--- src/rtl/simple_wgen_pkg.sv ---
// Shared definitions for the simple_wgen write-data generator.
// Holds the control register map, the CTRL/STATUS bit positions and the
// generator FSM state encoding.
package simple_wgen_pkg;

   // Register select, taken from control address bits [3:2]
   localparam logic [1:0] REG_CTRL   = 2'd0;
   localparam logic [1:0] REG_LEN    = 2'd1;
   localparam logic [1:0] REG_SENT   = 2'd2;
   localparam logic [1:0] REG_STATUS = 2'd3;

   // CTRL write bits (self-clearing pulses)
   localparam int CTRL_START_BIT = 0;
   localparam int CTRL_ABORT_BIT = 1;

   // STATUS read bits
   localparam int STAT_BUSY_BIT    = 0;
   localparam int STAT_DONE_BIT    = 1;
   localparam int STAT_ABORTED_BIT = 2;

   typedef enum logic {
      ST_IDLE = 1'b0,
      ST_SEND = 1'b1
   } state_t;

endpackage

--- src/rtl/axi4l_sif.sv ---
// AXI4-Lite slave interface: turns AW/W/B and AR/R channel traffic into
// single-cycle register-side write strobes and read lookups.
// Ports:
//   clk, sys__srstn          clock, asynchronous active-low reset
//   s_axi_aw*/w*/b*/ar*/r*   AXI4-Lite slave, 32-bit data, no prot
//   reg_wr_en/addr/data/strb one-cycle register write (always accepted)
//   reg_rd_addr, reg_rd_data combinational register read lookup
//
// Handshake rule on every channel: a transfer happens on a rising edge
// where valid && ready are both 1; a source holds its payload stable and
// keeps valid high until that edge; ready may depend on internal state only.
module axi4l_sif #(
   parameter int addr_width = 32
) (
   input  logic                  clk,
   input  logic                  sys__srstn,
   input  logic [addr_width-1:0] s_axi_awaddr,
   input  logic                  s_axi_awvalid,
   output logic                  s_axi_awready,
   input  logic [31:0]           s_axi_wdata,
   input  logic [3:0]            s_axi_wstrb,
   input  logic                  s_axi_wvalid,
   output logic                  s_axi_wready,
   output logic [1:0]            s_axi_bresp,
   output logic                  s_axi_bvalid,
   input  logic                  s_axi_bready,
   input  logic [addr_width-1:0] s_axi_araddr,
   input  logic                  s_axi_arvalid,
   output logic                  s_axi_arready,
   output logic [31:0]           s_axi_rdata,
   output logic [1:0]            s_axi_rresp,
   output logic                  s_axi_rvalid,
   input  logic                  s_axi_rready,
   output logic                  reg_wr_en,
   output logic [addr_width-1:0] reg_wr_addr,
   output logic [31:0]           reg_wr_data,
   output logic [3:0]            reg_wr_strb,
   output logic [addr_width-1:0] reg_rd_addr,
   input  logic [31:0]           reg_rd_data
);

   logic                  aw_full, w_full;
   logic [addr_width-1:0] aw_addr_q;
   logic [31:0]           w_data_q;
   logic [3:0]            w_strb_q;
   logic                  aw_fire, w_fire, ar_fire;

   // AW and W may arrive in either order; each is parked until its partner
   // shows up. Nothing new is accepted while a write response is pending.
   assign s_axi_awready = !aw_full && !s_axi_bvalid;
   assign s_axi_wready  = !w_full && !s_axi_bvalid;
   assign aw_fire       = s_axi_awvalid && s_axi_awready;
   assign w_fire        = s_axi_wvalid && s_axi_wready;

   assign reg_wr_en   = (aw_full || aw_fire) && (w_full || w_fire);
   assign reg_wr_addr = aw_full ? aw_addr_q : s_axi_awaddr;
   assign reg_wr_data = w_full ? w_data_q : s_axi_wdata;
   assign reg_wr_strb = w_full ? w_strb_q : s_axi_wstrb;
   assign s_axi_bresp = 2'b00;

   assign s_axi_arready = !s_axi_rvalid;
   assign ar_fire       = s_axi_arvalid && s_axi_arready;
   assign reg_rd_addr   = s_axi_araddr;
   assign s_axi_rresp   = 2'b00;

   always_ff @(posedge clk or negedge sys__srstn) begin
      if (!sys__srstn) begin
         aw_full      <= 1'b0;
         w_full       <= 1'b0;
         aw_addr_q    <= '0;
         w_data_q     <= '0;
         w_strb_q     <= '0;
         s_axi_bvalid <= 1'b0;
         s_axi_rvalid <= 1'b0;
         s_axi_rdata  <= '0;
      end else begin
         if (s_axi_bvalid && s_axi_bready) s_axi_bvalid <= 1'b0;
         if (reg_wr_en) begin
            aw_full      <= 1'b0;
            w_full       <= 1'b0;
            s_axi_bvalid <= 1'b1;
         end else begin
            if (aw_fire) begin
               aw_full   <= 1'b1;
               aw_addr_q <= s_axi_awaddr;
            end
            if (w_fire) begin
               w_full   <= 1'b1;
               w_data_q <= s_axi_wdata;
               w_strb_q <= s_axi_wstrb;
            end
         end
         if (ar_fire) begin
            s_axi_rvalid <= 1'b1;
            s_axi_rdata  <= reg_rd_data;
         end else if (s_axi_rvalid && s_axi_rready) begin
            s_axi_rvalid <= 1'b0;
         end
      end
   end

endmodule

--- src/rtl/simple_wgen.sv ---
// Write-data generator: emits LEN bytes of a byte-ramp pattern as AXI
// write-data beats, controlled through an AXI4-Lite register port.
// Ports:
//   clk, arst            clock, asynchronous active-high reset
//   s_axi_ctl_*          AXI4-Lite control slave (CTRL/LEN/SENT/STATUS)
//   p_axi_w*             generated write-data channel (valid/ready)
//   dbg_state            current generator FSM state
module simple_wgen
   import simple_wgen_pkg::*;
#(
   parameter int axi_addr_width   = 32,
   parameter int p_axi_data_width = 128
) (
   input  logic                          clk,
   input  logic                          arst,
   input  logic [axi_addr_width-1:0]     s_axi_ctl_awaddr,
   input  logic                          s_axi_ctl_awvalid,
   output logic                          s_axi_ctl_awready,
   input  logic [31:0]                   s_axi_ctl_wdata,
   input  logic [3:0]                    s_axi_ctl_wstrb,
   input  logic                          s_axi_ctl_wvalid,
   output logic                          s_axi_ctl_wready,
   output logic [1:0]                    s_axi_ctl_bresp,
   output logic                          s_axi_ctl_bvalid,
   input  logic                          s_axi_ctl_bready,
   input  logic [axi_addr_width-1:0]     s_axi_ctl_araddr,
   input  logic                          s_axi_ctl_arvalid,
   output logic                          s_axi_ctl_arready,
   output logic [31:0]                   s_axi_ctl_rdata,
   output logic [1:0]                    s_axi_ctl_rresp,
   output logic                          s_axi_ctl_rvalid,
   input  logic                          s_axi_ctl_rready,
   output logic [p_axi_data_width-1:0]   p_axi_wdata,
   output logic [p_axi_data_width/8-1:0] p_axi_wstrb,
   output logic                          p_axi_wvalid,
   output logic                          p_axi_wlast,
   input  logic                          p_axi_wready,
   output state_t                        dbg_state
);

   localparam int          BPB   = p_axi_data_width / 8;
   localparam logic [31:0] BPB_W = 32'(BPB);

   logic                      reg_wr_en;
   logic [axi_addr_width-1:0] reg_wr_addr, reg_rd_addr;
   logic [31:0]               reg_wr_data, reg_rd_data;
   logic [3:0]                reg_wr_strb;
   logic                      sif_srstn;

   state_t      state_q;
   logic [31:0] len_q, sent_q, remaining_q;
   logic        done_q, aborted_q, abort_pend_q;

   logic                        start_req, abort_req, len_wr, hs;
   logic [31:0]                 beat_bytes, nb_sent, nb_rem;
   logic [p_axi_data_width-1:0] nb_data;
   logic [BPB-1:0]              nb_strb;
   logic                        nb_last;
   logic                        unused_addr_bits;

   assign sif_srstn = ~arst;

   axi4l_sif #(.addr_width(axi_addr_width)) u_sif (
      .clk           (clk),
      .sys__srstn    (sif_srstn),
      .s_axi_awaddr  (s_axi_ctl_awaddr),
      .s_axi_awvalid (s_axi_ctl_awvalid),
      .s_axi_awready (s_axi_ctl_awready),
      .s_axi_wdata   (s_axi_ctl_wdata),
      .s_axi_wstrb   (s_axi_ctl_wstrb),
      .s_axi_wvalid  (s_axi_ctl_wvalid),
      .s_axi_wready  (s_axi_ctl_wready),
      .s_axi_bresp   (s_axi_ctl_bresp),
      .s_axi_bvalid  (s_axi_ctl_bvalid),
      .s_axi_bready  (s_axi_ctl_bready),
      .s_axi_araddr  (s_axi_ctl_araddr),
      .s_axi_arvalid (s_axi_ctl_arvalid),
      .s_axi_arready (s_axi_ctl_arready),
      .s_axi_rdata   (s_axi_ctl_rdata),
      .s_axi_rresp   (s_axi_ctl_rresp),
      .s_axi_rvalid  (s_axi_ctl_rvalid),
      .s_axi_rready  (s_axi_ctl_rready),
      .reg_wr_en     (reg_wr_en),
      .reg_wr_addr   (reg_wr_addr),
      .reg_wr_data   (reg_wr_data),
      .reg_wr_strb   (reg_wr_strb),
      .reg_rd_addr   (reg_rd_addr),
      .reg_rd_data   (reg_rd_data)
   );

   // Only address bits [3:2] select a register.
   assign unused_addr_bits = ^{reg_wr_addr[axi_addr_width-1:4], reg_wr_addr[1:0],
                               reg_rd_addr[axi_addr_width-1:4], reg_rd_addr[1:0]};

   assign start_req = reg_wr_en && (reg_wr_addr[3:2] == REG_CTRL) && reg_wr_strb[0]
                      && reg_wr_data[CTRL_START_BIT];
   assign abort_req = reg_wr_en && (reg_wr_addr[3:2] == REG_CTRL) && reg_wr_strb[0]
                      && reg_wr_data[CTRL_ABORT_BIT];
   assign len_wr    = reg_wr_en && (reg_wr_addr[3:2] == REG_LEN) && (state_q == ST_IDLE);
   assign hs        = p_axi_wvalid && p_axi_wready;

   // popcount(wstrb) of the current beat: full beat unless it is the last
   assign beat_bytes = p_axi_wlast ? remaining_q : BPB_W;

   // Next beat, built from the byte position it starts at: offset 0 of LEN
   // when starting from IDLE, otherwise the position after this handshake.
   always_comb begin
      nb_sent = 32'd0;
      nb_rem  = len_q;
      if (state_q == ST_SEND) begin
         nb_sent = sent_q + beat_bytes;
         nb_rem  = remaining_q - beat_bytes;
      end
      nb_data = '0;
      nb_strb = '0;
      for (int j = 0; j < BPB; j++) begin
         nb_data[8*j +: 8] = nb_sent[7:0] + 8'(j);
         nb_strb[j]        = (nb_rem > 32'(j));
      end
      nb_last = (nb_rem <= BPB_W);
   end

   always_comb begin
      reg_rd_data = 32'd0;
      case (reg_rd_addr[3:2])
         REG_LEN:    reg_rd_data = len_q;
         REG_SENT:   reg_rd_data = sent_q;
         REG_STATUS: begin
            reg_rd_data[STAT_BUSY_BIT]    = (state_q == ST_SEND);
            reg_rd_data[STAT_DONE_BIT]    = done_q;
            reg_rd_data[STAT_ABORTED_BIT] = aborted_q;
         end
         default:    reg_rd_data = 32'd0;
      endcase
   end

   assign dbg_state = state_q;

   always_ff @(posedge clk or posedge arst) begin
      if (arst) begin
         state_q      <= ST_IDLE;
         len_q        <= '0;
         sent_q       <= '0;
         remaining_q  <= '0;
         done_q       <= 1'b0;
         aborted_q    <= 1'b0;
         abort_pend_q <= 1'b0;
         p_axi_wdata  <= '0;
         p_axi_wstrb  <= '0;
         p_axi_wvalid <= 1'b0;
         p_axi_wlast  <= 1'b0;
      end else begin
         if (len_wr) begin
            for (int b = 0; b < 4; b++)
               if (reg_wr_strb[b]) len_q[8*b +: 8] <= reg_wr_data[8*b +: 8];
         end
         case (state_q)
            ST_IDLE: begin
               // start together with abort counts as abort, which is a no-op here
               if (start_req && !abort_req) begin
                  sent_q    <= '0;
                  aborted_q <= 1'b0;
                  if (len_q != 32'd0) begin
                     state_q      <= ST_SEND;
                     remaining_q  <= len_q;
                     done_q       <= 1'b0;
                     abort_pend_q <= 1'b0;
                     p_axi_wvalid <= 1'b1;
                     p_axi_wdata  <= nb_data;
                     p_axi_wstrb  <= nb_strb;
                     p_axi_wlast  <= nb_last;
                  end else begin
                     done_q <= 1'b1;
                  end
               end
            end
            ST_SEND: begin
               // an abort never retracts an offered beat; it is remembered
               // and takes effect when that beat is accepted
               if (abort_req) abort_pend_q <= 1'b1;
               if (hs) begin
                  sent_q      <= nb_sent;
                  remaining_q <= nb_rem;
                  if (p_axi_wlast || abort_pend_q || abort_req) begin
                     state_q      <= ST_IDLE;
                     p_axi_wvalid <= 1'b0;
                     p_axi_wlast  <= 1'b0;
                     p_axi_wstrb  <= '0;
                     abort_pend_q <= 1'b0;
                     if (abort_pend_q || abort_req) aborted_q <= 1'b1;
                     else                           done_q    <= 1'b1;
                  end else begin
                     p_axi_wdata <= nb_data;
                     p_axi_wstrb <= nb_strb;
                     p_axi_wlast <= nb_last;
                  end
               end
            end
            default: state_q <= ST_IDLE;
         endcase
      end
   end

endmodule

--- config.mk ---
export PLATFORM = ihp-sg13g2
export DESIGN_NAME = simple_wgen
export DESIGN_NICKNAME = d
export VERILOG_FILES = /design/src/rtl/simple_wgen_pkg.sv /design/src/rtl/axi4l_sif.sv /design/src/rtl/simple_wgen.sv
export SDC_FILE = /design/constraint.sdc
export NUM_CORES = 1
export LEC_CHECK = 0
export BUFFER_PORTS_ARGS = -buffer_cell sg13g2_buf_2
export CAP_MARGIN = 20
export CORE_MARGIN = 20
export CORE_UTILIZATION = 34
export CTS_BUF_LIST = sg13g2_buf_4 sg13g2_buf_8 sg13g2_buf_16
export CTS_CLUSTER_SIZE = 5
export DETAILED_ROUTE_END_ITERATION = 10
export MAX_ROUTING_LAYER = Metal4
export PLACE_DENSITY = 0.57
export SLEW_MARGIN = 20
export SYNTH_ARGS = -nofsm -noshare
export SYNTH_HDL_FRONTEND = slang
export SYNTH_SLANG_ARGS = --single-unit
--- constraint.sdc ---
create_clock -name clk -period 7.4 [get_ports clk]
set_clock_uncertainty 0.1 [all_clocks]
set_input_delay 2.22 -clock clk [delete_from_list [all_inputs] [get_ports clk]]
set_output_delay 2.22 -clock clk [all_outputs]
set_load 0.1 [all_outputs]
--- ihp-sg13g2_excerpts/config.mk ---
# Some lines of ihp-sg13g2/config.mk
# The design's config.mk overrides what is set with ?=.
export DONT_USE_CELLS += \
sg13g2_lgcp_1 \
sg13g2_sighold \
sg13g2_slgcp_1 \
sg13g2_dfrbp_2
export CORE_MARGIN ?= 17.5
export PLACE_DENSITY ?= 0.65
export MIN_ROUTING_LAYER    ?= Metal2
export MAX_ROUTING_LAYER    ?= Metal5
--- ihp-sg13g2_excerpts/tech.lef ---
# Some lines of ihp-sg13g2/lef/sg13g2_tech.lef
LAYER Metal1
  TYPE ROUTING ;
  DIRECTION HORIZONTAL ;
  PITCH 0.42 ;
  WIDTH 0.16 ;
END Metal1
LAYER Metal2
  TYPE ROUTING ;
  DIRECTION VERTICAL ;
  PITCH 0.48 ;
  WIDTH 0.20 ;
END Metal2
LAYER Metal3
  TYPE ROUTING ;
  DIRECTION HORIZONTAL ;
  PITCH 0.42 ;
  WIDTH 0.20 ;
END Metal3
LAYER Metal4
  TYPE ROUTING ;
  DIRECTION VERTICAL ;
  PITCH 0.48 ;
  WIDTH 0.20 ;
END Metal4
LAYER Metal5
  TYPE ROUTING ;
  DIRECTION HORIZONTAL ;
  PITCH 0.42 ;
  WIDTH 0.20 ;
END Metal5
# Some lines of ihp-sg13g2/lef/sg13g2_stdcell.lef
SITE CoreSite
  CLASS CORE ;
  SIZE 0.48 BY 3.78 ;
END CoreSite
--- ihp-sg13g2_excerpts/setRC.tcl ---
# Some lines of ihp-sg13g2/setRC.tcl
# kohm/um and pF/um, for estimates until the routed wires are extracted.
set_layer_rc -layer Metal2 -resistance 2.53519E-03 -capacitance 1.69121E-04
set_layer_rc -layer Metal3 -resistance 1.54329E-03 -capacitance 1.82832E-04
set_layer_rc -layer Metal4 -resistance 6.31424E-04 -capacitance 1.66454E-04
set_layer_rc -layer Metal5 -resistance 6.84051E-04 -capacitance 8.57431E-05
set_wire_rc -signal -resistance 2.07259E-03 -capacitance 1.73072E-04
set_wire_rc -clock -resistance 2.48603E-03 -capacitance 1.44812E-04
--- ihp-sg13g2_excerpts/cells.lib ---
/* Excerpt of the cell library that the flow read, with its values unchanged. It holds, for a
   selection of cell families, the type with the most instances after synthesis of the first run.
   Some cells of the worst setup path after synthesis of the first run are included. Some of that
   path's arcs have their delay table, with only the index points near the path's slews and loads.
   Of an arc's conditions, only those that set its delay on the path are kept. Further tables are
   examples, with their first few index points only. Other cells, attributes and tables are omitted.
   */
/* ihp-sg13g2/lib/sg13g2_stdcell_typ_1p20V_25C.lib */
library (sg13g2_stdcell_typ_1p20V_25C) {
  delay_model : table_lookup;
  capacitive_load_unit (1,pf);
  leakage_power_unit : "1pW";
  time_unit : "1ns";
  voltage_unit : "1V";
  nom_temperature : 25;
  nom_voltage : 1.2;
  operating_conditions (sg13g2_stdcell_typ_1p20V_25C) {
    process : 1;
    temperature : 25;
    voltage : 1.2;
  }
  lu_table_template (TIMING_DELAY_7x7ds1) {
    variable_1 : input_net_transition;
    variable_2 : total_output_net_capacitance;
  }
  power_lut_template (passive_POWER_7x1ds1) {
    variable_1 : input_transition_time;
  }
  cell (sg13g2_a21o_1) {
    area : 12.7008;
    pin (X) {
      direction : "output";
      function : "((A1*A2)+B1)";
      timing () {
        related_pin : "B1";
        timing_sense : positive_unate;
        timing_type : combinational;
        when : "(A1 * !A2)";
        cell_fall (TIMING_DELAY_7x7ds1) {
          index_1 ("0.0186, 0.0966");
          index_2 ("0.001, 0.0234");
          values ( \
            "0.0901402, 0.154753", \
            "0.12255, 0.187535" \
          );
        }
      }
    }
    pin (A1) {
      direction : "input";
      capacitance : 0.00271758;
    }
    pin (A2) {
      direction : "input";
      capacitance : 0.00280734;
    }
    pin (B1) {
      direction : "input";
      capacitance : 0.00263163;
    }
  }
  cell (sg13g2_and2_1) {
    area : 9.072;
    pin (X) {
      direction : "output";
      function : "(A*B)";
      timing () {
        related_pin : "A";
        timing_sense : positive_unate;
        timing_type : combinational;
        cell_rise (TIMING_DELAY_7x7ds1) {
          index_1 ("0.0186, 0.0966, 0.174");
          index_2 ("0.001, 0.0234");
          values ( \
            "0.0662975, 0.135082", \
            "0.0984872, 0.168245", \
            "0.119611, 0.190195" \
          );
        }
      }
    }
    pin (A) {
      direction : "input";
      capacitance : 0.00254256;
    }
    pin (B) {
      direction : "input";
      capacitance : 0.00253612;
    }
  }
  cell (sg13g2_buf_1) {
    area : 7.2576;
    cell_leakage_power : 110.317;
    pin (X) {
      direction : "output";
      function : "A";
      timing () {
        related_pin : "A";
        timing_sense : positive_unate;
        timing_type : combinational;
        cell_fall (TIMING_DELAY_7x7ds1) {
          index_1 ("0.0186, 0.0966");
          index_2 ("0.001, 0.0234, 0.039");
          values ( \
            "0.0526983, 0.107891, 0.142774", \
            "0.0854813, 0.142136, 0.177085" \
          );
        }
      }
    }
    pin (A) {
      direction : "input";
      capacitance : 0.00226339;
    }
  }
  cell (sg13g2_dfrbpq_1) {
    area : 48.9888;
    cell_leakage_power : 510.516;
    pin (Q) {
      direction : "output";
      function : "IQ";
    }
    pin (CLK) {
      direction : "input";
      capacitance : 0.00276968;
      internal_power () {
        rise_power (passive_POWER_7x1ds1) {
          index_1 ("0.0186, 0.0966, 0.174");
          values ( \
            "0.0110468, 0.0106605, 0.0106869" \
          );
        }
      }
    }
    pin (D) {
      direction : "input";
      capacitance : 0.00141962;
    }
    pin (RESET_B) {
      direction : "input";
      capacitance : 0.00508666;
    }
    ff (IQ,IQN) {
      clear : "RESET_B'";
      clocked_on : "CLK";
      next_state : "D";
    }
  }
  cell (sg13g2_nand2_1) {
    area : 7.2576;
    cell_leakage_power : 81.2456;
    pin (Y) {
      direction : "output";
      function : "!(A*B)";
      timing () {
        related_pin : "B";
        timing_sense : negative_unate;
        timing_type : combinational;
        cell_fall (TIMING_DELAY_7x7ds1) {
          index_1 ("0.0186, 0.0966");
          index_2 ("0.001, 0.0234, 0.039");
          values ( \
            "0.0350609, 0.128175, 0.191859", \
            "0.0596944, 0.16506, 0.229528" \
          );
        }
      }
    }
    pin (A) {
      direction : "input";
      capacitance : 0.00288593;
    }
    pin (B) {
      direction : "input";
      capacitance : 0.00297812;
    }
  }
  cell (sg13g2_nor3_1) {
    area : 9.072;
    pin (Y) {
      direction : "output";
      function : "!(A+B+C)";
      timing () {
        related_pin : "C";
        timing_sense : negative_unate;
        timing_type : combinational;
        cell_rise (TIMING_DELAY_7x7ds1) {
          index_1 ("0.0186, 0.0966");
          index_2 ("0.001, 0.0234");
          values ( \
            "0.05497, 0.255903", \
            "0.079928, 0.28532" \
          );
        }
      }
    }
    pin (A) {
      direction : "input";
      capacitance : 0.00301098;
    }
    pin (B) {
      direction : "input";
      capacitance : 0.00302226;
    }
    pin (C) {
      direction : "input";
      capacitance : 0.00289876;
    }
  }
  cell (sg13g2_o21ai_1) {
    area : 9.072;
    cell_leakage_power : 126.64;
    pin (Y) {
      direction : "output";
      function : "!((A1+A2)*B1)";
      timing () {
        related_pin : "B1";
        timing_sense : negative_unate;
        timing_type : combinational;
        when : "(!A1 * A2)";
        cell_fall (TIMING_DELAY_7x7ds1) {
          index_1 ("0.0186, 0.0966, 0.174");
          index_2 ("0.001, 0.0234, 0.039");
          values ( \
            "0.0305325, 0.125421, 0.189685", \
            "0.0513187, 0.164905, 0.230136", \
            "0.0623565, 0.198658, 0.268314" \
          );
        }
      }
    }
    pin (A1) {
      direction : "input";
      capacitance : 0.00337155;
    }
    pin (A2) {
      direction : "input";
      capacitance : 0.0033406;
    }
    pin (B1) {
      direction : "input";
      capacitance : 0.00320963;
    }
  }
  cell (sg13g2_or2_1) {
    area : 9.072;
    pin (X) {
      direction : "output";
      function : "(A+B)";
      timing () {
        related_pin : "B";
        timing_sense : positive_unate;
        timing_type : combinational;
        cell_rise (TIMING_DELAY_7x7ds1) {
          index_1 ("0.0186, 0.0966");
          index_2 ("0.001, 0.0234");
          values ( \
            "0.0521907, 0.117816", \
            "0.0863646, 0.152687" \
          );
        }
      }
    }
    pin (A) {
      direction : "input";
      capacitance : 0.00246875;
    }
    pin (B) {
      direction : "input";
      capacitance : 0.00229712;
    }
  }
}
# Yosys cells after proc, flatten, opt, wreduce, memory -nomap -nowiden
# Index checks and enable logic that the tools add are counted.
# W data, S select, Z words.
[totals] output_inout_bits=188 in_bits=108 ff_bits=322
[classes] n_eq_ne=11 muxes=65 n_addsub=17 order_cmp=17 bitwise=2 n_reduce_logical=45
[op_table] operator="$mux W128" count=4
[op_table] operator="$mux W32" count=9
[op_table] operator="$gt A32 B4 Y1 const B" count=8
[op_table] operator="$pmux W128 S2" count=1
[op_table] operator="$gt A32 B3 Y1 const B" count=4
[op_table] operator="$pmux W32 S2" count=2
[op_table] operator="$add A8 B4 Y8 const B" count=8
[op_table] operator="$gt A32 B1 Y1 const B" count=2
[op_table] operator="$gt A32 B2 Y1 const B" count=2
[op_table] operator="$mux W16" count=4
[op_table] operator="$pmux W29 S2" count=1
[op_table] operator="$mux W1" count=34
[op_table] operator="$add A32 B32 Y32" count=1
[op_table] operator="$add A8 B3 Y8 const B" count=4
[op_table] operator="$le A32 B5 Y1 const B" count=1
[op_table] operator="$pmux W16 S2" count=1
[op_table] operator="$reduce_bool A32 Y1" count=1
[op_table] operator="$sub A32 B32 Y32" count=1
[op_table] operator="$add A8 B2 Y8 const B" count=2
[op_table] operator="$logic_and A1 B1 Y1" count=16
[op_table] operator="$reduce_and A2 Y1" count=8
[op_table] operator="$reduce_and A4 Y1" count=4
[op_table] operator="$pmux W1 S2" count=6
[op_table] operator="$ne A2 B1 Y1 const B" count=5
[op_table] operator="other kinds (12)" count=28

# Logic depth before layout (Yosys ltp)
# Gate-level depths: netlist of the first run.
[depth] depth_word=13 mapped_depth=24 mapped_depth_nobuf=17

# Hierarchy
# A second synthesis of the first run with hierarchy kept.
[unflattened] cells_unflattened=2071 area_unflattened_um2=33574.8
[by_module_without_submodules] module="simple_wgen" seq_area_each_um2=10385.6 n_inst=1 cells_per_inst=1724 area_per_inst_um2=24635.3
[by_module_without_submodules] module="axi4l_sif" seq_area_each_um2=5094.8 n_inst=1 cells_per_inst=347 area_per_inst_um2=8939.5

# Worst setup path after synthesis of the first run
# Ideal clock, no wire load.
[synth_path] kind="input -> register" startpoint="input port s_axi_ctl_awvalid" endpoint="register p_axi_wdata[62]" path_buffers=7 required_ps=7179 arrival_ps=3833 stages=17 path_slack_ps=3346 setup_time_ps=121 cell_sequence="nand2_1 nor3_1 o21ai_1 nor2_1 and2_1 buf_1 and2_1 buf_1 or2_1 buf_1 o21ai_1 buf_1 a21o_1 buf_1 buf_1 buf_1 a21o_1"
[synth_via] elab_chain_len=10 word_cells_on_any_way=13 cone_classes="eq/ne: 2; reduce/logical: 11"
[synth_rtl] element="from (decl)" line_no="simple_wgen.sv:17" source="input logic s_axi_ctl_awvalid,"
[synth_rtl] element="$logic_and A1 B1 Y1 *" line_no="axi4l_sif.sv:52" source="assign aw_fire = s_axi_awvalid && s_axi_awready;"
[synth_rtl] element="$logic_or A1 B1 Y1 *" line_no="axi4l_sif.sv:55" source="assign reg_wr_en = (aw_full || aw_fire) && (w_full || w_fire);"
[synth_rtl] element="$logic_and A1 B1 Y1 *" line_no="axi4l_sif.sv:55"
[synth_rtl] element="$logic_and A1 B1 Y1 * (2 in a row)" line_no="simple_wgen.sv:95, simple_wgen.sv:97"
[synth_rtl] element="$logic_and A1 B1 Y1" line_no="simple_wgen.sv:98" source="&& reg_wr_data[CTRL_ABORT_BIT];"
[synth_rtl] element="$logic_not A1 Y1" line_no="simple_wgen.sv:160" source="if (start_req && !abort_req) begin"
[synth_rtl] element="$logic_and A1 B1 Y1" line_no="simple_wgen.sv:160"
[synth_rtl] element="$ne A2 B1 Y1 (no line)"
[synth_rtl] element="$reduce_and A4 Y1 (no line) *"
[synth_rtl] element="to (signal assigned)" line_no="simple_wgen.sv:169" source="p_axi_wdata <= nb_data;"
[synth_rtl] element="to (signal assigned)" line_no="simple_wgen.sv:193" source="p_axi_wdata <= nb_data;"
[synth_rtl] element="to (decl)" line_no="simple_wgen.sv:33" source="output logic [p_axi_data_width-1:0] p_axi_wdata,"
# Mark *: on every way between the ends. The rest lies on a longest branch, timed or not.
# A chain may end at the register's enable or synchronous reset.

# Final worst setup path of the first run
[layout_path] startpoint="input port s_axi_ctl_awvalid" endpoint="register p_axi_wdata[102]"
# The elaborated chain is that of the path after synthesis.

# Use of the excerpt's cells after synthesis of the first run
[synth_cell_usage] cell_type="o21ai_1" count=304 total_area_um2=2757.9
[synth_cell_usage] cell_type="nand2_1" count=290 total_area_um2=2104.7
[synth_cell_usage] cell_type="dfrbpq_1" count=286 total_area_um2=14010.8
[synth_cell_usage] cell_type="buf_1" count=215 total_area_um2=1560.4
[synth_cell_usage] cell_type="and2_1" count=65 total_area_um2=589.7
[synth_cell_usage] cell_type="nor3_1" count=45 total_area_um2=408.2
[synth_cell_usage] cell_type="a21o_1" count=41 total_area_um2=520.7
[synth_cell_usage] cell_type="or2_1" count=18 total_area_um2=163.3
[synth_cell_usage] cell_type="types not in the excerpt (32)" count=753 total_area_um2=8321.8
[synth_cell_usage] cell_type="total" count=2017 total_area_um2=30437.5

# Worst setup path after synthesis of the first run, arc by arc
# Ideal clock, no wire load.
[synth_launch] kind="input -> register" port_arrival_ns=2.2200
[synth_path_arcs] cell_type="nand2_1" arc="B -> Y" edge_in_out="rise -> fall" input_slew_ns=0.0000 fanout=2 load_cap_pF=0.0056 arc_delay_ns=0.0476
[synth_path_arcs] cell_type="nor3_1" arc="C -> Y" edge_in_out="fall -> rise" input_slew_ns=0.0512 fanout=1 load_cap_pF=0.0035 arc_delay_ns=0.0883
[synth_path_arcs] cell_type="o21ai_1" arc="A2 -> Y" edge_in_out="rise -> fall" input_slew_ns=0.0884 fanout=2 load_cap_pF=0.0061 arc_delay_ns=0.0840
[synth_path_arcs] cell_type="nor2_1" arc="A -> Y" edge_in_out="fall -> rise" input_slew_ns=0.0582 fanout=2 load_cap_pF=0.0055 arc_delay_ns=0.0812
[synth_path_arcs] cell_type="and2_1" arc="A -> X" edge_in_out="rise -> rise" input_slew_ns=0.0674 fanout=1 load_cap_pF=0.0023 arc_delay_ns=0.0905
[synth_path_arcs] cell_type="buf_1" arc="A -> X" edge_in_out="rise -> rise" input_slew_ns=0.0253 fanout=3 load_cap_pF=0.0091 arc_delay_ns=0.0763
[synth_path_arcs] cell_type="and2_1" arc="B -> X" edge_in_out="rise -> rise" input_slew_ns=0.0472 fanout=1 load_cap_pF=0.0023 arc_delay_ns=0.0862
[synth_path_arcs] cell_type="buf_1" arc="A -> X" edge_in_out="rise -> rise" input_slew_ns=0.0255 fanout=4 load_cap_pF=0.0113 arc_delay_ns=0.0828
[synth_path_arcs] cell_type="or2_1" arc="B -> X" edge_in_out="rise -> rise" input_slew_ns=0.0558 fanout=1 load_cap_pF=0.0023 arc_delay_ns=0.0723
[synth_path_arcs] cell_type="buf_1" arc="A -> X" edge_in_out="rise -> rise" input_slew_ns=0.0242 fanout=5 load_cap_pF=0.0165 arc_delay_ns=0.0975
[synth_path_arcs] cell_type="o21ai_1" arc="B1 -> Y" edge_in_out="rise -> fall" input_slew_ns=0.0764 fanout=1 load_cap_pF=0.0022 arc_delay_ns=0.0519
[synth_path_arcs] cell_type="buf_1" arc="A -> X" edge_in_out="fall -> fall" input_slew_ns=0.0484 fanout=6 load_cap_pF=0.0151 arc_delay_ns=0.1004
[synth_path_arcs] cell_type="a21o_1" arc="B1 -> X" edge_in_out="fall -> fall" input_slew_ns=0.0561 fanout=1 load_cap_pF=0.0022 arc_delay_ns=0.1093
[synth_path_arcs] cell_type="buf_1" arc="A -> X" edge_in_out="fall -> fall" input_slew_ns=0.0260 fanout=10 load_cap_pF=0.0223 arc_delay_ns=0.1085
[synth_path_arcs] cell_type="buf_1" arc="A -> X" edge_in_out="fall -> fall" input_slew_ns=0.0768 fanout=10 load_cap_pF=0.0274 arc_delay_ns=0.1424
[synth_path_arcs] cell_type="buf_1" arc="A -> X" edge_in_out="fall -> fall" input_slew_ns=0.0922 fanout=10 load_cap_pF=0.0318 arc_delay_ns=0.1589
[synth_path_arcs] cell_type="a21o_1" arc="A2 -> X" edge_in_out="fall -> fall" input_slew_ns=0.1052 fanout=1 load_cap_pF=0.0014 arc_delay_ns=0.1355
[synth_capture] arrival_ns=3.8335 required_ns=7.1791 path_slack_ns=3.3456

==> impl_metrics.yaml, run 1 <==
status:
  outcome: "finished with violations"
  violations: "fanout limit"
sta:
  rsz0062_at_grt: "false"
  slew_headroom_pct: 81.9
  clock.fmax_mhz: 218
  drv_fanout: 1
  finalHoldViolCount: 0
  fin_setup_tns_ns: 0
  period_needed_ns: 4.60
  setup_viol: 0
  whs_ns: 0.178
  period_share_pct: 62.1
  worst_pin_slew_ns: 0.454
  maxSlewViolCount: 0
route:
  wl_um: 71500
  viasPerCell: 6.46
  wl_per_cell_um: 31.2
  vias: 14800
  first_pass_iters: 5
  ant_nets: 0
  drtIter0Drc: 758
  drc: 0
worst_setup_path:
  cpMaxStageDelayCell: "a21o_1"
  crit_family: "buffers and inverters"
  cp.required_ns: 7.49
  reg2reg_from: "p_axi_wlast"
  crit_arrival_ns: 4.69
  max_stage_delay_ns: 0.24
  cp_num_buf_inv: 7
  endpoint_kind: "flip-flop"
  critPathLaunchType: "primary input"
  critPathMaxFanout: 8
  rr_worst_depth: 22
  worst-setup-path-type: "in -> reg"
  r2r_end: "sent_q[31]"
  worst_path_most_repeated_cell: "buf_1"
  reg2reg_slack_ns: 3.39
  worstPathCellList: "buf_2 > nand2_1 > nor3_1 > o21ai_1 > nor2_1 > and2_1 > and2_1 > or2_1 > o21ai_1 > a21o_1 > buf_1 > buf_1 > buf_1 > buf_1 > buf_1 > buf_1 > nand2_1 > o21ai_1"
synth:
  ys_types: 40
  yosys.area.top_type_share_pct: 46.0
  netlist_instances: 2017
  synth_area_leaders: "dfrbpq_1 (46%), o21ai_1 (9.1%), nand2_1 (6.9%)"
  syn_avg_cell_area_um2: 15.1
  ys_ff_latch: 286
  yosys_warnings: 1
  ys_seq_area_share_pct: 46.0
  synthesis.area_mm2: 0.0304
  synth_ff_type: "dfrbpq_1"
  synth_largest_area_cell: "dfrbpq_1"
min_path:
  hold_path_depth: 2
  whs_endpoint: "p_axi_wdata[76]"
  hold_class: "reg -> reg"
  hold_start: "p_axi_wdata[76]"
clock_network:
  cts_resized: 0
  cts_num_sinks: 286
  cts-buffers-inserted: 75
  cts_tree: "done"
  cts_setup_buffers: 0
  root_buffer: "buf_16"
  htree_levels: 4
  clockBufferDepth: 3
  ctsHoldBuffers: 0
  path_clk_slew_ns: 0.02
  clk_latency_ns: 0.32
pwr:
  p_per_area_mw_per_mm2: 222
  leakage_nw: 3500
  vdd.ir_drop.worst_uv: 5140
die:
  die_h_um: 339
  start_util_pct: 34.5
  n_tap_cell: 0
  fp.dieArea_mm2: 0.115
  die_width_um: 339
  design.portCount: 296
  design.core.area_mm2: 0.0882
  rows: 78
layout:
  fin_nets: 2390
  layout-drive-gt1-share_pct: 14.6
  layout_commonest_cell: "o21ai_1"
  antenna_cells: 0
  final_cell_mix: "o21ai_1 (304), nand2_1 (290), dfrbpq_1 (286)"
  syn_to_final_growth_pct: 17.0
grt:
  grt_max_degree: 17
  track_usage_pct: 11.0
  grt_antenna_before_repair: 0
  grt_pass1_wl_um: 108000
  overflow: 0
  grt_pass1_vias: 15300
place:
  gp_congestion: 0.658
  io_buffers: 231
  dpl.hpwl_um: 56400
flow_run:
  drv_cap: 0
[sequential cells by signal (all words and copies together), names as in the netlist]
signal / count
u_sif.s_axi_rdata: 32
u_sif.aw_full: 1
remaining_q: 32
u_sif.aw_addr_q: 2
u_sif.s_axi_bvalid: 1
abort_pend_q: 1
u_sif.s_axi_rvalid: 1
p_axi_wlast: 1
sent_q: 32
u_sif.w_full: 1
aborted_q: 1
p_axi_wdata: 94
dbg_state: 1
p_axi_wstrb: 16
p_axi_wvalid: 1
u_sif.w_data_q: 32
u_sif.w_strb_q: 4
len_q: 32
done_q: 1
[metal layers]
layer	GRT usage, %	vias up	routed length (µm)
Metal5	-	-	0
Metal4	0.234	0	2580
Metal3	13.3	362	32400
Metal2	18.9	6900	36500
Metal1	-	7526	-
[area by class of cell]
type / instances / area, µm²
clock inverters: 1 / 5.44
inverters: 54 / 301
repair buffers: 455 / 3720
fillers: 5473 / 52600
tie cells: 4 / 29.0
multi-input cells: 1406 / 13800
flip-flops and latches: 286 / 14000
clock buffers: 82 / 3700
[worst min-delay path: stages, from the launching register on]
cell	delay, ns
dfrbpq_1	0.17
nand2_1	0.03
o21ai_1	0.04
[metrics by stage]
stage	total power [W]	util, %	cells	setup WS, ns	cell area [µm²]
global route	0.00821	40.4	2288	2.58	35600
global placement	0.00568	36.2	2205	2.54	31900
detailed placement	0.00571	36.2	2205	2.47	31900
CTS	0.00792	40.4	2288	2.81	35600
finish	0.00789	40.4	2288	2.80	35600
floorplan	0.00512	-	2020	0.0464	30500
[where the power goes]
| part | internal [W] | total (W) | switching, W |
|---|---|---|---|
| sequential | 0.00282 | 0.00311 | 0.000291 |
| combinational | 0.000685 | 0.00258 | 0.00190 |
| clock | 0.00159 | 0.00220 | 0.000603 |
| total | 0.00510 | 0.00789 | 0.00279 |
[synth_stat cells (all sizes together), types with 7 or more instances]
cell type  count
a21o          41
a21oi        130
a221oi        11
a22oi         70
and2          65
and3           8
buf          270
dfrbpq       286
inv           54
mux2          64
nand2        291
nand2b        14
nand3         35
nand3b        17
nor2         110
nor2b         32
nor3          49
nor4          21
o21ai        304
or2           18
or3            7
xnor2         68
xor2          43
[worst max path at each step]
| stage | startpoint | endpoint | depth (start not counted) |
|---|---|---|---|
| detailed placement | s_axi_ctl_awvalid | p_axi_wdata[30] | 18 |
| finish | s_axi_ctl_awvalid | p_axi_wdata[102] | 18 |
| CTS | s_axi_ctl_awvalid | p_axi_wdata[102] | 18 |
| floorplan | arst | abort_pend_q | 1 |
| global route | s_axi_ctl_awvalid | p_axi_wdata[30] | 18 |
| global placement | s_axi_ctl_awvalid | p_axi_wdata[102] | 18 |
[logic make-up after synthesis]
kind of cell / after synthesis / synth area share [%]
and+or+nand+nor: 675 / 18.6
AOI/OAI and AO/OA: 556 / 17.7
xor gates and xnor gates: 111 / 5.29
other: 1 / 0.0238
muxes: 64 / 3.82
DFF: 286 / 46.0
buffers and inverters: 324 / 8.48
Power figures use the tool's default switching activity.
==> inputs of run 2 (changes only) <==
- clock period: 7.4 -> 4 ns (I/O delays scaled with it)
==> run 2 against run 1 <==
  * The run still ends with fanout limit unresolved
  * Via count increased by 1.0%
  * Wire length rose by 0.42%
  * Global-route usage about the same
  * Core utilization grew 0.17 points
  * Die area unchanged
  * Non-clock buffer count grew 12
  * Clock power is 85% higher
  * Sequential cell count unchanged
  * Worst setup slack worse by 2.4 ns
  * Register-to-register slack worse by 2.9 ns
  * Sequential power rose by 85%
  * Critical path type is now reg -> reg
  * Critical endpoint is now sent_q[31]
  * Largest cell class unchanged
  * Highest routed layer unchanged
==> impl_metrics.yaml, run 2 (synthesis gave the netlist of run 1 again) <==
grt:
  grt_antenna_before_repair: 0
  grt_max_degree: 17
  grt_pass1_vias: 15100
  grt_pass1_wl_um: 108000
  track_usage_pct: 11.0
  overflow: 0
route:
  wl_um: 71800
  ant_nets: 0
  drtIter0Drc: 866
  first_pass_iters: 5
  viasPerCell: 6.50
  wl_per_cell_um: 31.2
  vias: 14900
  drc: 0
worst_setup_path:
  startpoint: "p_axi_wlast"
  reg2reg_slack_ns: 0.45
  crit_arrival_ns: 3.62
  cp.required_ns: 4.07
  worst-setup-path-type: "reg -> reg"
  reg2reg_from: "p_axi_wlast"
  rr_worst_depth: 19
  setup.worst_path.end: "sent_q[31]"
  endpoint_kind: "flip-flop"
  r2r_end: "sent_q[31]"
  critPathMaxFanout: 8
  critPathLaunchType: "flip-flop"
pwr:
  leakage_nw: 3500
  p_per_area_mw_per_mm2: 409
  vdd.ir_drop.worst_uv: 10300
die:
  die_h_um: 339
  design.core.area_mm2: 0.0882
  die_width_um: 339
  start_util_pct: 34.5
  n_tap_cell: 0
  fp.dieArea_mm2: 0.115
  design.portCount: 296
  rows: 78
clock_network:
  root_buffer: "buf_16"
  cts_num_sinks: 286
  cts_tree: "done"
  ctsHoldBuffers: 0
  path_clk_slew_ns: 0.02
  cts_setup_buffers: 0
  cts-buffers-inserted: 75
  cts_resized: 0
  htree_levels: 4
  clockBufferDepth: 3
  clk_latency_ns: 0.33
sta:
  fin_setup_tns_ns: 0
  rsz0062_at_grt: "false"
  setup_viol: 0
  period_share_pct: 88.7
  drv_fanout: 1
  slew_headroom_pct: 77.8
  maxSlewViolCount: 0
  period_needed_ns: 3.55
  clock.fmax_mhz: 282
  worst_pin_slew_ns: 0.556
  finalHoldViolCount: 0
min_path:
  hold_class: "reg -> reg"
status:
  violations: "fanout limit"
  outcome: "finished with violations"
place:
  placed_area_mm2: 0.0321
  dp.cells: 2217
  gp_congestion: 0.662
  dpl.hpwl_um: 56700
  io_buffers: 231
layout:
  fillers: 5482
  final_cell_area_mm2: 0.0358
  layout-drive-gt1-share_pct: 15.2
  largest_reg_flops: 94
  largest-register: "p_axi_wdata"
  syn_to_final_growth_pct: 17.5
  final_cells: 2300
  fin_nets: 2402
  layout_commonest_cell: "o21ai_1"
  antenna_cells: 0
  final_cell_mix: "o21ai_1 (304), nand2_1 (290), dfrbpq_1 (286)"
flow_run:
  drv_cap: 0
-- run 2: cell count changes in the layout (fill, tap and decap cells not counted) --
cell / delta
inv_1: -1
buf_2: +6
buf_1: -1
buf_4: +7
inv_2: +1
-- run 2: cell type report --
type	instances	area, µm²	area share [%]
timing repair buffer	467	3870	10.8
clock buffer	82	3700	10.3
inverter	54	303	0.847
sequential	286	14000	39.2
multi-input combinational	1406	13800	38.7
clock inverter	1	5.44	0.0152
tie	4	29.0	0.0812
-- run 2: power by group --
part	internal, W	switching (W)
registers	0.00521	0.000528
logic	0.00129	0.00352
clock network	0.00295	0.00113
total	0.00945	0.00518
-- run 2: stage by stage --
| stage | setup WS (ns) | hold slack [ns] | power (W) | utilization [%] |
|---|---|---|---|---|
| 2_1_floorplan | 0.0531 | 0.162 | 0.00944 | - |
| 3_3_place_gp | 0.453 | 0.172 | 0.0105 | 36.4 |
| 3_5_place_dp | 0.416 | 0.176 | 0.0106 | 36.4 |
| 4_1_cts | 0.467 | 0.182 | 0.0147 | 40.6 |
| 5_1_grt | 0.105 | 0.191 | 0.0152 | 40.6 |
| 6_report | 0.453 | 0.181 | 0.0146 | 40.6 |
-- run 2: worst max-delay path: stages, from the launching register on --
cell      delay, ns
dfrbpq_1       0.29
buf_4          0.20
buf_4          0.13
and2_1         0.11
nand2_1        0.10
and3_1         0.11
a221oi_1       0.17
o21ai_1        0.08
a22oi_1        0.22
o21ai_1        0.24
o21ai_1        0.14
and4_1         0.23
o21ai_1        0.16
o21ai_1        0.13
nand4_1        0.28
a21oi_1        0.19
a22oi_1        0.13
or3_1          0.19
xor2_1         0.11
o21ai_1        0.09
-- run 2: worst min-delay path by stage --
stage	to	from	depth (start not counted)	slack [ns]
6_report	p_axi_wdata[22]	p_axi_wdata[22]	2	0.18
5_1_grt	p_axi_wdata[22]	p_axi_wdata[22]	2	0.19
4_1_cts	p_axi_wdata[30]	p_axi_wdata[30]	2	0.18
3_5_place_dp	p_axi_wdata[30]	p_axi_wdata[30]	2	0.18
3_3_place_gp	p_axi_wdata[22]	p_axi_wdata[22]	2	0.17
2_1_floorplan	abort_pend_q	abort_pend_q	2	0.16
-- run 2: metal layers --
metal   GRT usage [%]  wire length, µm
Metal2           18.9            36300
Metal3           13.2            32800
Metal4          0.256             2620
Metal5              -                0
==> inputs of run 3 (changes only) <==
==> constraint.sdc (replaced) <==
create_clock -name clk -period 4 [get_ports clk]
set_clock_uncertainty 0.1 [all_clocks]
set_input_delay 0.8 -clock clk [delete_from_list [all_inputs] [get_ports clk]]
set_output_delay 0.8 -clock clk [all_outputs]
set_load 0.1 [all_outputs]
==> run 3 against run 2 <==
  * The flow still finishes with violations (fanout limit)
  * Core utilization down 0.12 points
  * Total power down 0.17%
  * Critical path depth shrank 2
  * Fmax up 1.0%
  * Largest cell class unchanged
  * Highest routed layer unchanged
==> impl_metrics.yaml, run 3 (synthesis gave the netlist of run 1 again) <==
status:
  outcome: "finished with violations"
  violations: "fanout limit"
worst_setup_path:
  cpMaxStageDelayCell: "nand3_1"
  crit_arrival_ns: 3.61
  crit_family: "simple AND/OR/NAND/NOR gates"
  reg2reg_from: "remaining_q[4]"
  cp.required_ns: 4.10
  worst-setup-path-type: "reg -> reg"
  reg2reg_slack_ns: 0.49
  rr_worst_depth: 17
  critPathLaunchType: "flip-flop"
  worstPathCellList: "nor3_2 > nand3_1 > nor4_2 > nand3b_1 > nor4_2 > nor2b_2 > nor2b_2 > nand2b_2 > nor2_2 > xnor2_1 > nor3_1 > a21o_1 > or4_1 > nor2_2 > buf_1 > a21oi_1 > a21o_1"
  cp_num_buf_inv: 1
  endpoint_kind: "flip-flop"
  critPathMaxFanout: 7
  max_stage_delay_ns: 0.35
  r2r_end: "p_axi_wstrb[8]"
flow_run:
  drv_cap: 0
route:
  vias: 14800
  wl_um: 71300
  wl_metal2_um: 35800
  drc: 0
  viasPerCell: 6.47
  wl_metal4_um: 2920
  drtIter0Drc: 826
  first_pass_iters: 5
  wl_metal3_um: 32600
  wl_per_cell_um: 31.1
  ant_nets: 0
sta:
  finalHoldViolCount: 0
  whs_ns: 0.179
  maxSlewViolCount: 0
  clock.fmax_mhz: 285
  slew_headroom_pct: 80.1
  drv_fanout: 1
  period_needed_ns: 3.51
  rsz0062_at_grt: "false"
  worst_pin_slew_ns: 0.498
  period_share_pct: 87.8
  setup_viol: 0
  fin_setup_tns_ns: 0
pwr:
  p_per_area_mw_per_mm2: 410
  leakage_nw: 3510
  vdd.ir_drop.worst_uv: 8090
die:
  die_width_um: 339
  die_h_um: 339
  start_util_pct: 34.5
  design.portCount: 296
  fp.dieArea_mm2: 0.115
  rows: 78
  design.core.area_mm2: 0.0882
  n_tap_cell: 0
clock_network:
  cts_setup_buffers: 0
  root_buffer: "buf_16"
  clk_latency_ns: 0.32
  cts_num_sinks: 286
  ctsHoldBuffers: 0
  cts-buffers-inserted: 75
  path_clk_slew_ns: 0.02
  clockBufferDepth: 3
  htree_levels: 4
  cts_resized: 0
  cts_tree: "done"
layout:
  layout-drive-gt1-share_pct: 14.9
  fin_nets: 2395
  largest-register: "p_axi_wdata"
  final_cell_mix: "o21ai_1 (304), nand2_1 (290), dfrbpq_1 (286)"
  finish.utilization_pct: 40.4
  syn_to_final_growth_pct: 17.1
  antenna_cells: 0
  fillers: 5481
  final_cell_area_mm2: 0.0357
  largest_reg_flops: 94
  layout_commonest_cell: "o21ai_1"
grt:
  overflow: 0
  grt_antenna_before_repair: 0
  grt_pass1_wl_um: 109000
  grt_max_degree: 17
  track_usage_pct: 11.0
  grt_pass1_vias: 15400
min_path:
  hold_path_depth: 2
  hold_start: "sent_q[6]"
  whs_endpoint: "sent_q[6]"
  hold_class: "reg -> reg"
place:
  placed_area_mm2: 0.0319
  gp_congestion: 0.665
  dpl.hpwl_um: 56400
  io_buffers: 231
-- run 3: cell count changes in the layout (fill, tap and decap cells not counted), sizes merged --
cell	before	now
buf	549	542
-- run 3: worst max-delay path by stage --
stage	from	endpoint	slack, ns	depth (start not counted)
6_report	remaining_q[4]	p_axi_wstrb[8]	0.49	17
5_1_grt	remaining_q[4]	p_axi_wstrb[0]	0.25	18
4_1_cts	p_axi_wlast	sent_q[31]	0.54	19
3_5_place_dp	remaining_q[4]	p_axi_wstrb[0]	0.56	18
3_3_place_gp	p_axi_wlast	sent_q[31]	0.60	19
2_1_floorplan	arst	abort_pend_q	0.45	1
-- run 3: report_power, final --
part	total [W]	internal, W	switching, W
combinational	0.00479	0.00127	0.00351
clock	0.00408	0.00295	0.00113
sequential	0.00574	0.00521	0.000524
total	0.0146	0.00944	0.00517
-- run 3: layout make-up --
cell class / instances / area, µm² / share of cell area (%)
sequential: 286 / 14000 / 39.3
timing repair buffer: 460 / 3770 / 10.6
clock inverter: 1 / 5.44 / 0.0153
clock buffer: 82 / 3700 / 10.4
inverter: 54 / 303 / 0.850
tie: 4 / 29.0 / 0.0814
multi-input combinational: 1406 / 13800 / 38.8
-- run 3: worst register-to-register path, stage by stage, from the launching register on --
cell	delay [ns]
dfrbpq_1	0.25
nor3_2	0.23
nand3_1	0.35
nor4_2	0.29
nand3b_1	0.26
nor4_2	0.20
nor2b_2	0.18
nor2b_2	0.17
nand2b_2	0.13
nor2_2	0.09
xnor2_1	0.10
nor3_1	0.05
a21o_1	0.14
or4_1	0.32
nor2_2	0.14
buf_1	0.17
a21oi_1	0.12
a21o_1	0.12
-- run 3: stage by stage --
stage	instances	power, W	worst slack (ns)
after global routing	2293	0.0152	0.245
after CTS	2293	0.0147	0.543
after global placement	2210	0.0105	0.596
after detailed placement	2210	0.0106	0.557
after floorplan	2020	0.00944	0.453
final	2293	0.0146	0.488
-- run 3: metal layers --
metal / global-route usage, % / share of wire [%] / vias to the layer above
Metal1: - / - / 7515
Metal3: 13.3 / 46 / 390
Metal5: - / 0 / -
Metal4: 0.436 / 4.1 / 0
Metal2: 18.8 / 50 / 6930
